--- src/rtl/multi_door_visitor_counter_pkg.sv ---
// Shared types and defaults for the multi-door visitor counter: door FSM state
// encoding, default occupancy ceiling / timeout, and a small popcount helper.
package multi_door_visitor_counter_pkg;

   typedef enum logic [2:0] {
      ST_IDLE = 3'd0,
      ST_IN1  = 3'd1,
      ST_IN2  = 3'd2,
      ST_OUT1 = 3'd3,
      ST_OUT2 = 3'd4
   } door_state_t;

   localparam int DEF_MAX_OCC     = 200;
   localparam int DEF_TIMEOUT_CYC = 64;

   function automatic logic [3:0] popcount8(input logic [7:0] v);
      logic [3:0] c;
      c = 4'd0;
      for (int i = 0; i < 8; i++) begin
         c = c + {3'd0, v[i]};
      end
      return c;
   endfunction

endpackage

--- src/rtl/multi_door_visitor_counter_door_direction_fsm.sv ---
// One doorway: 2-flop sensor synchronisers, IDLE/IN1/IN2/OUT1/OUT2 direction FSM
// with a no-progress timeout, and registered one-cycle entry/exit pulses.
module door_direction_fsm
   import multi_door_visitor_counter_pkg::*;
#(
   parameter int TIMEOUT_CYC = DEF_TIMEOUT_CYC
) (
   input  logic clk,
   input  logic reset,
   input  logic ir1,
   input  logic ir2,
   output logic entry_pulse,
   output logic exit_pulse
);
   localparam int TW = $clog2(TIMEOUT_CYC + 1);

   logic [1:0]    sync1_r, sync2_r;
   logic          s1_s, s2_s, clear_s, timeout_s;
   door_state_t   state_r, nat_next_s, next_state_s;
   logic [TW-1:0] tmo_cnt_r;
   logic          lock_r, entry_s, exit_s, entry_r, exit_r;

   // two-flop synchronisers for the asynchronous sensor inputs
   always_ff @(posedge clk or negedge reset) begin
      if (!reset) begin
         sync1_r <= 2'b00;
         sync2_r <= 2'b00;
      end else begin
         sync1_r <= {sync1_r[0], ir1};
         sync2_r <= {sync2_r[0], ir2};
      end
   end

   assign s1_s      = sync1_r[1];
   assign s2_s      = sync2_r[1];
   assign clear_s   = !s1_s && !s2_s;
   assign timeout_s = (state_r != ST_IDLE) && (tmo_cnt_r == TW'(TIMEOUT_CYC - 1));

   // state register
   always_ff @(posedge clk or negedge reset) begin
      if (!reset) begin
         state_r <= ST_IDLE;
      end else begin
         state_r <= next_state_s;
      end
   end

   // no-progress counter; after an abort the door stays locked in IDLE until both beams clear,
   // so a still-blocked sensor cannot re-arm a half crossing
   always_ff @(posedge clk or negedge reset) begin
      if (!reset) begin
         tmo_cnt_r <= {TW{1'b0}};
         lock_r    <= 1'b0;
      end else begin
         if (state_r != next_state_s || state_r == ST_IDLE) begin
            tmo_cnt_r <= {TW{1'b0}};
         end else begin
            tmo_cnt_r <= tmo_cnt_r + TW'(1);
         end
         if (timeout_s) begin
            lock_r <= 1'b1;
         end else if (clear_s) begin
            lock_r <= 1'b0;
         end else begin
            lock_r <= lock_r;
         end
      end
   end

   // next-state logic
   always_comb begin
      nat_next_s = state_r;
      case (state_r)
         ST_IDLE: begin
            if (lock_r)               nat_next_s = ST_IDLE;
            else if (s1_s && !s2_s)   nat_next_s = ST_IN1;
            else if (!s1_s && s2_s)   nat_next_s = ST_OUT1;
            else                      nat_next_s = ST_IDLE;
         end
         ST_IN1: begin
            if (s2_s)                 nat_next_s = ST_IN2;
            else if (!s1_s)           nat_next_s = ST_IDLE;
            else                      nat_next_s = ST_IN1;
         end
         ST_IN2: begin
            if (clear_s)              nat_next_s = ST_IDLE;
            else if (s1_s && !s2_s)   nat_next_s = ST_IN1;
            else                      nat_next_s = ST_IN2;
         end
         ST_OUT1: begin
            if (s1_s)                 nat_next_s = ST_OUT2;
            else if (!s2_s)           nat_next_s = ST_IDLE;
            else                      nat_next_s = ST_OUT1;
         end
         ST_OUT2: begin
            if (clear_s)              nat_next_s = ST_IDLE;
            else if (!s1_s && s2_s)   nat_next_s = ST_OUT1;
            else                      nat_next_s = ST_OUT2;
         end
         default:                     nat_next_s = ST_IDLE;
      endcase
      next_state_s = timeout_s ? ST_IDLE : nat_next_s;
   end

   // event decode: a crossing completes when both beams clear from the far-side state
   always_comb begin
      entry_s = 1'b0;
      exit_s  = 1'b0;
      entry_s = !timeout_s && (state_r == ST_IN2)  && clear_s;
      exit_s  = !timeout_s && (state_r == ST_OUT2) && clear_s;
   end

   // registered event pulses
   always_ff @(posedge clk or negedge reset) begin
      if (!reset) begin
         entry_r <= 1'b0;
         exit_r  <= 1'b0;
      end else begin
         entry_r <= entry_s;
         exit_r  <= exit_s;
      end
   end

   assign entry_pulse = entry_r;
   assign exit_pulse  = exit_r;

endmodule

--- src/rtl/multi_door_visitor_counter.sv ---
// Multi-door occupancy counter: one direction FSM per door, per-cycle combining of all
// door events into a clamped occupancy count, lifetime entry total and sticky flags.
module multi_door_visitor_counter
   import multi_door_visitor_counter_pkg::*;
#(
   parameter int NUM_DOORS   = 2,
   parameter int COUNT_W     = 8,
   parameter int TOTAL_W     = 16,
   parameter int MAX_OCC     = DEF_MAX_OCC,
   parameter int TIMEOUT_CYC = DEF_TIMEOUT_CYC
) (
   input  logic                 clk,
   input  logic                 reset,
   input  logic [NUM_DOORS-1:0] ir_sensor1,
   input  logic [NUM_DOORS-1:0] ir_sensor2,
   input  logic                 clear_flags,
   output logic [COUNT_W-1:0]   curr_visitor,
   output logic [TOTAL_W-1:0]   total_entries,
   output logic                 full,
   output logic                 empty,
   output logic                 overflow,
   output logic                 underflow,
   output logic [NUM_DOORS-1:0] entry_pulse,
   output logic [NUM_DOORS-1:0] exit_pulse
);
   localparam int SW = COUNT_W + 2;

   logic [3:0]           n_in_s, n_out_s;
   logic signed [SW-1:0] sum_s;
   logic [COUNT_W-1:0]   curr_r, next_curr_s;
   logic [TOTAL_W-1:0]   total_r;
   logic                 ovf_r, unf_r, ovf_set_s, unf_set_s, ovf_next_s, unf_next_s;

   for (genvar g = 0; g < NUM_DOORS; g++) begin : g_door
      door_direction_fsm #(.TIMEOUT_CYC(TIMEOUT_CYC)) u_door (
         .clk         (clk),
         .reset       (reset),
         .ir1         (ir_sensor1[g]),
         .ir2         (ir_sensor2[g]),
         .entry_pulse (entry_pulse[g]),
         .exit_pulse  (exit_pulse[g])
      );
   end

   // combine all doors, then clamp; simultaneous entry+exit nets out before clamping
   always_comb begin
      n_in_s      = popcount8(8'(entry_pulse));
      n_out_s     = popcount8(8'(exit_pulse));
      sum_s       = $signed({2'b00, curr_r}) + $signed(SW'(n_in_s)) - $signed(SW'(n_out_s));
      ovf_set_s   = 1'b0;
      unf_set_s   = 1'b0;
      next_curr_s = curr_r;
      if (sum_s > $signed(SW'(MAX_OCC))) begin
         next_curr_s = COUNT_W'(MAX_OCC);
         ovf_set_s   = 1'b1;
      end else if (sum_s[SW-1]) begin
         next_curr_s = {COUNT_W{1'b0}};
         unf_set_s   = 1'b1;
      end else begin
         next_curr_s = sum_s[COUNT_W-1:0];
      end
      ovf_next_s = ovf_set_s | (ovf_r & ~clear_flags);
      unf_next_s = unf_set_s | (unf_r & ~clear_flags);
   end

   // occupancy, lifetime total and sticky flags
   always_ff @(posedge clk or negedge reset) begin
      if (!reset) begin
         curr_r  <= {COUNT_W{1'b0}};
         total_r <= {TOTAL_W{1'b0}};
         ovf_r   <= 1'b0;
         unf_r   <= 1'b0;
      end else begin
         curr_r  <= next_curr_s;
         total_r <= total_r + TOTAL_W'(n_in_s);
         ovf_r   <= ovf_next_s;
         unf_r   <= unf_next_s;
      end
   end

   assign curr_visitor  = curr_r;
   assign total_entries = total_r;
   assign overflow      = ovf_r;
   assign underflow     = unf_r;
   assign full          = (curr_r == COUNT_W'(MAX_OCC));
   assign empty         = (curr_r == {COUNT_W{1'b0}});

endmodule
--- config.mk ---
export PLATFORM = asap7
export DESIGN_NAME = multi_door_visitor_counter
export DESIGN_NICKNAME = d
export VERILOG_FILES = /design/src/rtl/multi_door_visitor_counter_pkg.sv /design/src/rtl/multi_door_visitor_counter_door_direction_fsm.sv /design/src/rtl/multi_door_visitor_counter.sv
export SDC_FILE = /design/constraint.sdc
export NUM_CORES = 1
export LEC_CHECK = 0
export BUFFER_PORTS_ARGS = -buffer_cell BUFx2_ASAP7_75t_R
export CAP_MARGIN = 30
export CORE_MARGIN = 2
export CORE_UTILIZATION = 25
export CORNER = BC
export CTS_CLUSTER_DIAMETER = 5
export DETAILED_ROUTE_END_ITERATION = 12
export HOLD_SLACK_MARGIN = 6.0
export PLACE_DENSITY = 0.47
export SYNTH_ARGS = -nofsm -noshare
export SYNTH_HDL_FRONTEND = slang
export SYNTH_SLANG_ARGS = --single-unit
--- constraint.sdc ---
# times in ps, capacitances in fF
create_clock -name clk -period 504 [get_ports clk]
set_input_delay 25.2 -clock clk [delete_from_list [all_inputs] [get_ports clk]]
set_output_delay 25.2 -clock clk [all_outputs]
set_load 1 [all_outputs]
After elaboration in Yosys (flattened, before gate mapping):

Cells that the tools add are included.

* output and inout bits: 32
* bits in writable memories: 0
* memories kept: 0
* latch bits: 0
* memory bits (read-only): 0
* bits in registers: 60

* add/sub/neg operators: 7
* multiplexer cells: 37
* bitwise gates (word level): 5
* equality and inequality tests: 13
* divide/modulo/power cells: 0
* shifts and indexed selects: 0
* reduce and logical (&&, ||, !) cells: 31
* magnitude comparators: 1
* multipliers: 0

Operator list (count)
* 3-bit two-way mux: 16
* 3-bit case mux with 5 select lines: 2
* 16-bit by 2-bit adder with 16-bit output: 1
* 1-bit logical AND: 16
* 8-bit two-way mux: 2
* 7-bit by 1-bit adder with 7-bit output (second input constant): 2
* 7-bit by 6-bit equality test with 1-bit output (second input constant): 2
* 7-bit two-way mux: 2
* 3-bit by 2-bit equality test with 1-bit output (second input constant): 4
* 2-bit two-way mux: 6
* 10-bit by 9-bit > comparator with 1-bit output (second input constant): 1
* 9-bit by 2-bit subtractor with 10-bit output: 1
* 8-bit by 2-bit adder with 9-bit output: 1
* 1-bit two-way mux: 9
* 8-bit equality test (second input constant): 1
* 8-bit logical NOT: 1
* 3-bit by 1-bit equality test with 1-bit output (second input constant): 2
* 3-bit equality test (second input constant): 2
* 1-bit logical NOT: 6
* 3-bit logical NOT: 2
* 3-bit inequality test: 2
* 3-bit nonzero test: 2
* 1-bit by 1-bit adder with 2-bit output: 2
* 2-bit nonzero test: 2
* other kinds (4): 7

Longest topological paths before layout:

Gate-level depths: netlist of the first run.

* depth after elaboration: 10
* gate-level depth with buffers: 15
* mapped depth without buffers: 13

By module:

Synthesis of the first run repeated with hierarchy kept, for this count alone.

* cell total of the unflattened synthesis: 339
* area total of the unflattened synthesis: 49.762 sq um

By module, submodules not included
* multi_door_visitor_counter: cells each 169, times used 1, area each 24.261 sq um
* door_direction_fsm (g_door[0].u_door): cells each 86, times used 1, area each 12.860 sq um
* door_direction_fsm (g_door[1].u_door): cells each 84, times used 1, area each 12.641 sq um

Worst setup path before layout of the first run:

Ideal clock, no wire load.

* path kind: reg-to-reg
* start: register curr_r[0], in the netlist curr_visitor[0]
* end: register curr_r[1], in the netlist curr_visitor[1]
* stages on the path, launching flop included: 16
* required time: 489.1 ps
* slack: 113.5 ps
* arrival: 375.6 ps
* setup time: 14.9 ps
* clock period less this slack: 390.5 ps
* path through: DFFASRHQNx1 -> INVx1 -> FAx1 -> INVx1 -> FAx1 -> OR2x2 -> BUFx2 -> FAx1 -> INVx1 -> AND4x1 -> AO32x1 -> NAND2x1 -> AO31x2 -> AO32x1 -> BUFx2 -> AND3x1

* cells in the longest elaborated chain, start to end: 4
* elaborated cells on any way between the ends: 5
* those cells by class: 2 x add/sub; 1 x order compare; 2 x mux

RTL lines
* start, declared: line multi_door_visitor_counter.sv:30 `logic [COUNT_W-1:0] curr_r, next_curr_s;`
* start signal, assigned: line multi_door_visitor_counter.sv:69 `curr_r <= {COUNT_W{1'b0}};`
* start signal, assigned: line multi_door_visitor_counter.sv:74 `curr_r <= next_curr_s;`
* 8-bit by 2-bit adder with 9-bit output (*): line multi_door_visitor_counter.sv:49 `sum_s = $signed({2'b00, curr_r}) + $signed(SW'(n_in_s)) - $signed(SW'(n_out_s));`
* 9-bit by 2-bit subtractor with 10-bit output (*): line multi_door_visitor_counter.sv:49
* 10-bit by 9-bit > comparator with 1-bit output or 8-bit two-way mux (tied branches): line multi_door_visitor_counter.sv:53, multi_door_visitor_counter.sv:56
* 8-bit two-way mux (*): line multi_door_visitor_counter.sv:53 `if (sum_s > $signed(SW'(MAX_OCC))) begin`
* net next_curr_s[1]: line multi_door_visitor_counter.sv:30

Mark *: on every way through the listed nets, which the timed path passes. The rest lies on a longest branch.
A chain may end at the register's enable or synchronous reset.

Final worst setup path of the first run:

* start: register curr_r[0], in the netlist curr_visitor[0]
* end: register curr_r[4], in the netlist curr_visitor[4]

Same word-level chain as after synthesis.

==> summary.md, run 1 <==
| Metric | Value |
|---|---|
| Result of the run | `completed` |
| Count of unresolved DRC violations after routing | `0` |
| Effective utilization at floorplan | `25.85%` |
| Row cnt | `51` |
| Die width | `18.17 µm` |
| Worst ir drop on vdd | `a little over 0.002 V` |
| Final worst-path cycle share | `80.07%` |
| Post-CTS setup repair buffer count | `0` |
| Number of instances resized during post-cts repair | `0` |
| Clock tree sinks | `60` |
| Actual slew at the worst max-slew pin | `85.30 ps` |
| Sequential fraction of design power | `33.5%` |
| Dominant cells by area after synthesis | `DFFASRHQNx1, AND3x1, XNOR2x2` |
| Clk network pwr share | `25.0%` |
| Layout Cells excl Fill | `570` |
| Fraction of power spent switching nets | `38.79%` |
| Startpoint of the worst register-to-register path | `curr_visitor[0]` |
| Largest net degree at the start of global routing | `between 60 and 70` |
| Final clock skew | `4.255 ps` |
| Total net switching power | `0.2432 mW` |
| Number of cells after detailed placement | `~530` |
| Fin Hold WS | `9.863 ps` |
| IO Count | `39` |
| Placed wire-length estimate after detailed placement | `between 700 and 800 µm` |
| Sequential cell area fraction in the yosys report | `45.34%` |
| Max Cap Viol | `0` |
| Capture point of the worst reg-to-reg path | `curr_visitor[4]` |
| Detailed-routing iteration count for the pre-antenna-repair pass | `4` |
| Power per Cell Area | `10,250 mW/mm²` |
| Hold violation total from the final report | `0` |
| Area of the placeable core | `194.1 µm²` |
| Clock latency on the worst-skew pair | `48 ps` |
| Vias in the first global route | `between 3,000 and 4,000` |
| Placer Congestion | `0.5596` |
| Area of the die | `between 300 and 400 µm²` |
| Place WS | `105.7 ps` |
| Setup crit end kind | `register` |
| Hold wc startpoint | `ir_sensor2[1]` |
| Top fanout value on the critical path | `7` |
| Cell count of the worst hold path | `4` |
| Hold/Removal Path Class | `primary input to register` |
| GR Overflow Total | `0` |
| Max-slew violation count | `0` |
| Internal | `~0.38 mW` |
| Count of state elements after synthesis | `60` |
| Number of filler instances in the final layout | `920` |
| Routed WL per cell | `1.709 µm` |
| Final worst-path setup slack | `100.4 ps` |
| Leading post-synthesis cells by instance count | `DFFASRHQNx1, INVx1, AND3x1` |
| R2R cell count | `13` |
| CTS Hold Buffers Added | `14` |
| Primary flip-flop cell chosen by synthesis mapping | `DFFASRHQNx1` |
| Worst min-delay path endpoint | `g_door[1].u_door.sync2_r[0]` |
| Critical Setup Path Class | `register to register` |
| Violation count after the first detailed-route iteration | `a little under 100` |
| Footprint of the multi-input gates | `approximately 24 µm²` |
| Cell accounting for the most synthesized area | `DFFASRHQNx1` |
| M4 wire len | `69 µm` |
| TNS Setup | `0 ps` |
| Mapped Cells | `348` |
| Antenna-violating nets left | `0` |
| Global-route wire length before repair | `approximately 1500 µm` |
| Vias per std cell | `6.019` |
| Arrival time of data at the critical path endpoint | `approximately 440 ps` |
| Launching element type of the critical path | `register` |
| Nets | `474` |
| Number of inserted diodes | `0` |
| H-Tree Depth | `3` |
| Total number of vias | `~3,400` |
| Lkg Pwr | `30.50 nW` |
| Crit path required time | `537 ps` |
| TritonCTS clock tree | `built` |
| Relative area change from synthesis to final layout | `21.91%` |
| R2R Setup Slk | `approximately 100 ps` |
| Unrepaired setup endpoints after global routing | `false` |
| Sequential cell area in the final layout | `22.74 µm²` |
| Comb power frac | `41.5%` |
| M2 routed wirelength after detailed routing | `423 µm` |
| Synthesis warning total | `1` |
| Max_slew headroom | `about three quarters` |
| Routed length on M3 | `465 µm` |
| Cell area after technology mapping | `50.17 µm²` |
| Die Y | `18.17 µm` |
| Count of distinct cell types in the synthesized netlist | `36` |
| Cell with the most instances after synthesis | `DFFASRHQNx1` |
| Maximum clock path buffer count | `2` |
| Proportion of register bits with asynchronous set or reset after synthesis | `100.0%` |
| Max Fclk | `2.478 GHz` |
| Final critical delay including setup and external delays | `403.6 ps` |
| Global router's overall resource usage | `3.614%` |
| CTS root buffer | `BUFx4` |
| Avg Inst Size Synth | `0.1442 µm²` |
| I/O Buffers | `38` |
| Total wire length | `974 µm` |
| Number of CTS-inserted buffers | `9` |
| Layout cell share with drive strength beyond 1 | `34.40%` |
| # setup viols final | `0` |
| Clk pin slew, worst setup/hold paths | `19 ps` |
| Fraction of synthesized cell area taken by the top area cell type | `a little under half` |
==> critical path: stages (launching register included) <==
cell and delay, ps:
DFFASRHQNx1 43, INVx1 18, FAx1 47, INVx1 15, FAx1 48, OR2x2 25, FAx1 31, INVx1 10
AND4x1 21, AO32x1 33, NAND2x1 16, AO31x2 23, AO32x1 35, AND2x2 22
==> logic make-up after synthesis <==
group / after synthesis / share of synthesized area [%]
adders and majority gates: 4 / 1.627
xor gates and xnor gates: 25 / 8.021
other: 1 / 0.08718
buffers and inverters: 70 / 6.858
and+or+nand+nor: 127 / 24.15
AOI/OAI and AO/OA: 61 / 13.92
DFF: 60 / 45.34
==> metal layers <==
layer	GRT usage [%]	part of all wire [%]
M7	0	0
M6	0	0
M5	0.8872	1.5
M4	1.617	7.1
M3	6.785	48
M2	8.388	43
==> power groups by stage <==
| stage | Sequential, mW | Clock (mW) | Combinational, mW |
|---|---|---|---|
| 3_3_place_gp | 0.214 | 0 | 0.257 |
| 2_1_floorplan | 0.190 | 0 | 0.233 |
| 6_report | 0.210 | 0.157 | 0.260 |
| 3_5_place_dp | 0.214 | 0 | 0.257 |
| 4_1_cts | 0.210 | 0.160 | 0.260 |
| 5_1_grt | 0.213 | 0.166 | 0.273 |
==> worst max path at each step <==
stage | from | to | slack (ps) | depth (start not counted)
after floorplan | curr_visitor[0] | curr_visitor[1] | 113 | 15
after global placement | curr_visitor[0] | curr_visitor[2] | 112 | 13
after detailed placement | curr_visitor[0] | curr_visitor[0] | 106 | 13
after CTS | curr_visitor[0] | curr_visitor[4] | 102 | 13
after global routing | curr_visitor[0] | curr_visitor[4] | 81 | 13
final | curr_visitor[0] | curr_visitor[4] | 100 | 13
==> layout by cell type, fill, tap and decap left out, types with 12 or more instances in the layout <==
cell         synthesis  final
XNOR2x2             16     16
OAI21x1             12     12
TIEHIx1              1     60
AO21x1              14     14
AND2x2              27     27
NAND2x1             16     16
DFFASRHQNx1         60     60
BUFx2               13     57
OR3x1               12     12
AND3x1              30     30
OA21x2              14     14
INVx1               57     57
==> flip-flops by register name, indices dropped and copies added, names as in the netlist <==
signal,count
underflow,1
overflow,1
g_door.u_door.sync2_r,4
g_door.u_door.lock_r,2
total_entries,16
g_door.u_door.entry_pulse,2
curr_visitor,8
g_door.u_door.state_r,6
g_door.u_door.sync1_r,4
g_door.u_door.tmo_cnt_r,14
g_door.u_door.exit_pulse,2
==> through the flow <==
step	total power, mW	utilization, %	instance area, µm²
floorplan	0.4230	-	52.75
global placement	0.4709	29.65	57.55
detailed placement	0.4705	29.65	57.55
CTS	0.6301	31.16	60.48
global route	0.6526	31.52	61.16
finish	0.6269	31.52	61.16
==> final cells by class <==
type | count | share of cell area (%)
multi-input cells | 217 | 39.14
flip-flops and latches | 60 | 37.19
repair buffers | 58 | 7.318
well taps | 102 | 4.863
tie cells | 60 | 4.291
inverters | 57 | 4.076
clock buffers | 12 | 2.551
clock inverters | 4 | 0.5721
Power figures use the tool's default switching activity.
==> run 2: changes to the inputs <==
--- a/config.mk
+++ b/config.mk
@@ -13,7 +13,7 @@
 export CTS_CLUSTER_DIAMETER = 5
 export DETAILED_ROUTE_END_ITERATION = 12
 export HOLD_SLACK_MARGIN = 6.0
-export PLACE_DENSITY = 0.47
+export PLACE_DENSITY = 0.48
 export SYNTH_ARGS = -nofsm -noshare
 export SYNTH_HDL_FRONTEND = slang
 export SYNTH_SLANG_ARGS = --single-unit
==> constraint.sdc (replaced) <==
# times in ps, capacitances in fF
create_clock -name clk -period 368 [get_ports clk]
set_input_delay 18.4 -clock clk [delete_from_list [all_inputs] [get_ports clk]]
set_output_delay 18.4 -clock clk [all_outputs]
set_load 1 [all_outputs]
==> run 2 against run 1 <==
Effect of this change:
- design area increased by 2.8%
- fmax up 9.8%
- routed wire length rose by 0.21%
- setup slack got worse by 100 ps
- highest routed layer unchanged
- critical endpoint is now curr_visitor[1]
- clock-buffer cell count rose by 1
- sequential share of layout area down 1.0 points
- clock power grew 21%
- power is 37% higher
- final cell count grew 3.7%
==> summary.md, run 2 (synthesis gave the netlist of run 1 again) <==
| Metric | Value |
|---|---|
| Nets | `497 (was 474)` |
| Launching element type of the critical path | `register (unchanged)` |
| Number of flip-flops in the largest register | `16 (unchanged)` |
| Final clock skew | `3.070 ps (was 4.255 ps)` |
| Area after DPL | `58.63 µm² (was 57.55 µm²)` |
| Count of unresolved DRC violations after routing | `0 (unchanged)` |
| Critical Setup Path Class | `register to register (unchanged)` |
| Max Fclk | `2.720 GHz (was 2.478 GHz)` |
| Number of filler instances in the final layout | `934 (was 920)` |
| Detailed-routing iteration count for the pre-antenna-repair pass | `3 (was 4)` |
| Total wire length | `976 µm (was 974 µm)` |
| Design area | `62.88 µm² (was 61.16 µm²)` |
| Result of the run | `completed (unchanged)` |
| Relative area change from synthesis to final layout | `25.34% (was 21.91%)` |
| Area of the die | `330.0 µm² (unchanged)` |
| Row cnt | `51 (unchanged)` |
| Layout cell share with drive strength beyond 1 | `37.83% (was 34.40%)` |
| Setup crit end kind | `register (unchanged)` |
| Power per Cell Area | `13,620 mW/mm² (was 10,250 mW/mm²)` |
| Max-slew violation count | `0 (unchanged)` |
| Placed wire-length estimate after detailed placement | `719.7 µm (was 719.2 µm)` |
| Crit path required time | `400 ps (was 537 ps)` |
| Post-layout utilization of the core | `32.40% (was 31.52%)` |
| Hold/Removal Path Class | `primary input to register (unchanged)` |
| Arrival time of data at the critical path endpoint | `400 ps (was 436 ps)` |
| Maximum clock path buffer count | `2 (unchanged)` |
| Sequential cell area in the final layout | `22.74 µm² (unchanged)` |
| Area of the placeable core | `194.1 µm² (unchanged)` |
| Largest net degree at the start of global routing | `61 (unchanged)` |
| Number of cells after detailed placement | `546 (was 534)` |
| R2R Setup Slk | `0.4 ps (was 100 ps)` |
| Number of CTS-inserted buffers | `9 (unchanged)` |
| Commonest non-fill, non-tap cell in the layout | `BUFx2` |
| I/O Buffers | `38 (unchanged)` |
| Antenna-violating nets left | `0 (unchanged)` |
| Layout Cells excl Fill | `591 (was 570)` |
| Clock latency on the worst-skew pair | `46 ps (was 48 ps)` |
| H-Tree Depth | `3 (unchanged)` |
| Max_slew headroom | `72.75% (was 73.34%)` |
| Number of inserted diodes | `0 (unchanged)` |
| Clock tree sinks | `60 (unchanged)` |
| TritonCTS clock tree | `built (unchanged)` |
| Effective utilization at floorplan | `25.85% (unchanged)` |
| Global router's overall resource usage | `3.654% (was 3.614%)` |
| Violation count after the first detailed-route iteration | `67 (was 97)` |
| CTS root buffer | `BUFx4 (unchanged)` |
| Vias per std cell | `5.932 (was 6.019)` |
| Final worst-path cycle share | `99.89% (was 80.07%)` |
| Actual slew at the worst max-slew pin | `87.19 ps (was 85.30 ps)` |
| Footprint of the multi-input gates | `23.97 µm² (was 23.94 µm²)` |
| Die width | `18.17 µm (unchanged)` |
| Max Cap Viol | `0 (unchanged)` |
| Final critical delay including setup and external delays | `367.6 ps (was 403.6 ps)` |
| Routed WL per cell | `1.651 µm (was 1.709 µm)` |
| # setup viols final | `0 (unchanged)` |
| Total number of vias | `3,506 (was 3,431)` |
| Placer Congestion | `0.5637 (was 0.5596)` |
| IO Count | `39 (unchanged)` |
| Lkg Pwr | `32.81 nW (was 30.50 nW)` |
| Die Y | `18.17 µm (unchanged)` |
| Most used cells in the layout excluding fill and tap cells | `BUFx2, DFFASRHQNx1, TIEHIx1 (was DFFASRHQNx1, TIEHIx1, INVx1, BUFx2, AND3x1)` |
| Global-route wire length before repair | `1565 µm (was 1535 µm)` |
| Hold violation total from the final report | `0 (unchanged)` |
| Vias in the first global route | `3,223 (was 3,072)` |
| GR Overflow Total | `0 (unchanged)` |
| Unrepaired setup endpoints after global routing | `true (was false)` |
| Top fanout value on the critical path | `7 (unchanged)` |
| Clk pin slew, worst setup/hold paths | `15 ps (was 19 ps)` |
| Worst ir drop on vdd | `0.002967 V (was 0.002066 V)` |
[run 2: worst max-delay path: stages (launching register included)]
cell and delay (ps):
DFFASRHQNx1 46, INVx2 12, FAx1 39, INVx1 17, FAx1 39, OR2x2 22
FAx1 23, INVx1 12, AND4x2 32, AO32x1 27, AOI211x1 13, NAND3x1 18
AO32x2 32, AND3x1 20
[run 2: power breakdown]
group,switching [mW],total [mW],internal (mW)
sequential,0.0669,0.288,0.221
clock,0.0850,0.190,0.105
combinational,0.167,0.378,0.211
[run 2: path summary, 6_finish.rpt]
kind,start,cells after the start,to
setup / recovery,curr_visitor[0],13,curr_visitor[1]
hold / removal,clear_flags,5,overflow
setup reg to reg,curr_visitor[0],13,curr_visitor[1]
hold reg to reg,g_door[1].u_door.sync2_r[0],1,g_door[1].u_door.sync2_r[1]
max in group asynchronous,reset,5,g_door[0].u_door.sync1_r[1]
min in group asynchronous,reset,4,g_door[0].u_door.tmo_cnt_r[6]
[run 2: through the flow]
stage               power (mW)  hold slack (ps)  TNS [ps]  worst slack (ps)
finish                  0.8564            13.40         0            0.3952
global route            0.8944            11.23    -76.31            -13.96
CTS                     0.8616            11.38    -2.916            -1.781
detailed placement      0.6565            19.57    -66.84            -13.22
global placement        0.6556            19.56    -34.85            -7.584
floorplan               0.5816            1.497    -25.99            -6.890
[run 2: what timing repair did]
item                                   CTS  global route
setup endpoints to repair                7             7
gates resized for setup                  1             0
cloned                                   0             0
setup buffers                            3             3
endpoints found under the hold margin    6            29
pin swaps                                3             5
hold buffers                            20             4
[run 2: area by class of cell]
type	count	area share, %
inverters	57	3.988
tie cells	60	4.173
multi-input cells	217	38.12
flip-flops and latches	60	36.17
repair buffers	81	10.20
clock buffers	13	2.504
well taps	102	4.730
clock inverters	1	0.1159
[run 2: routing by layer]
layer | routed length, µm | GRT usage [%]
M3 | 473 | 7.095
M2 | 420 | 8.270
M4 | 59 | 1.473
M5 | 23 | 0.9982
M6 | 0 | 0
M7 | 0 | 0
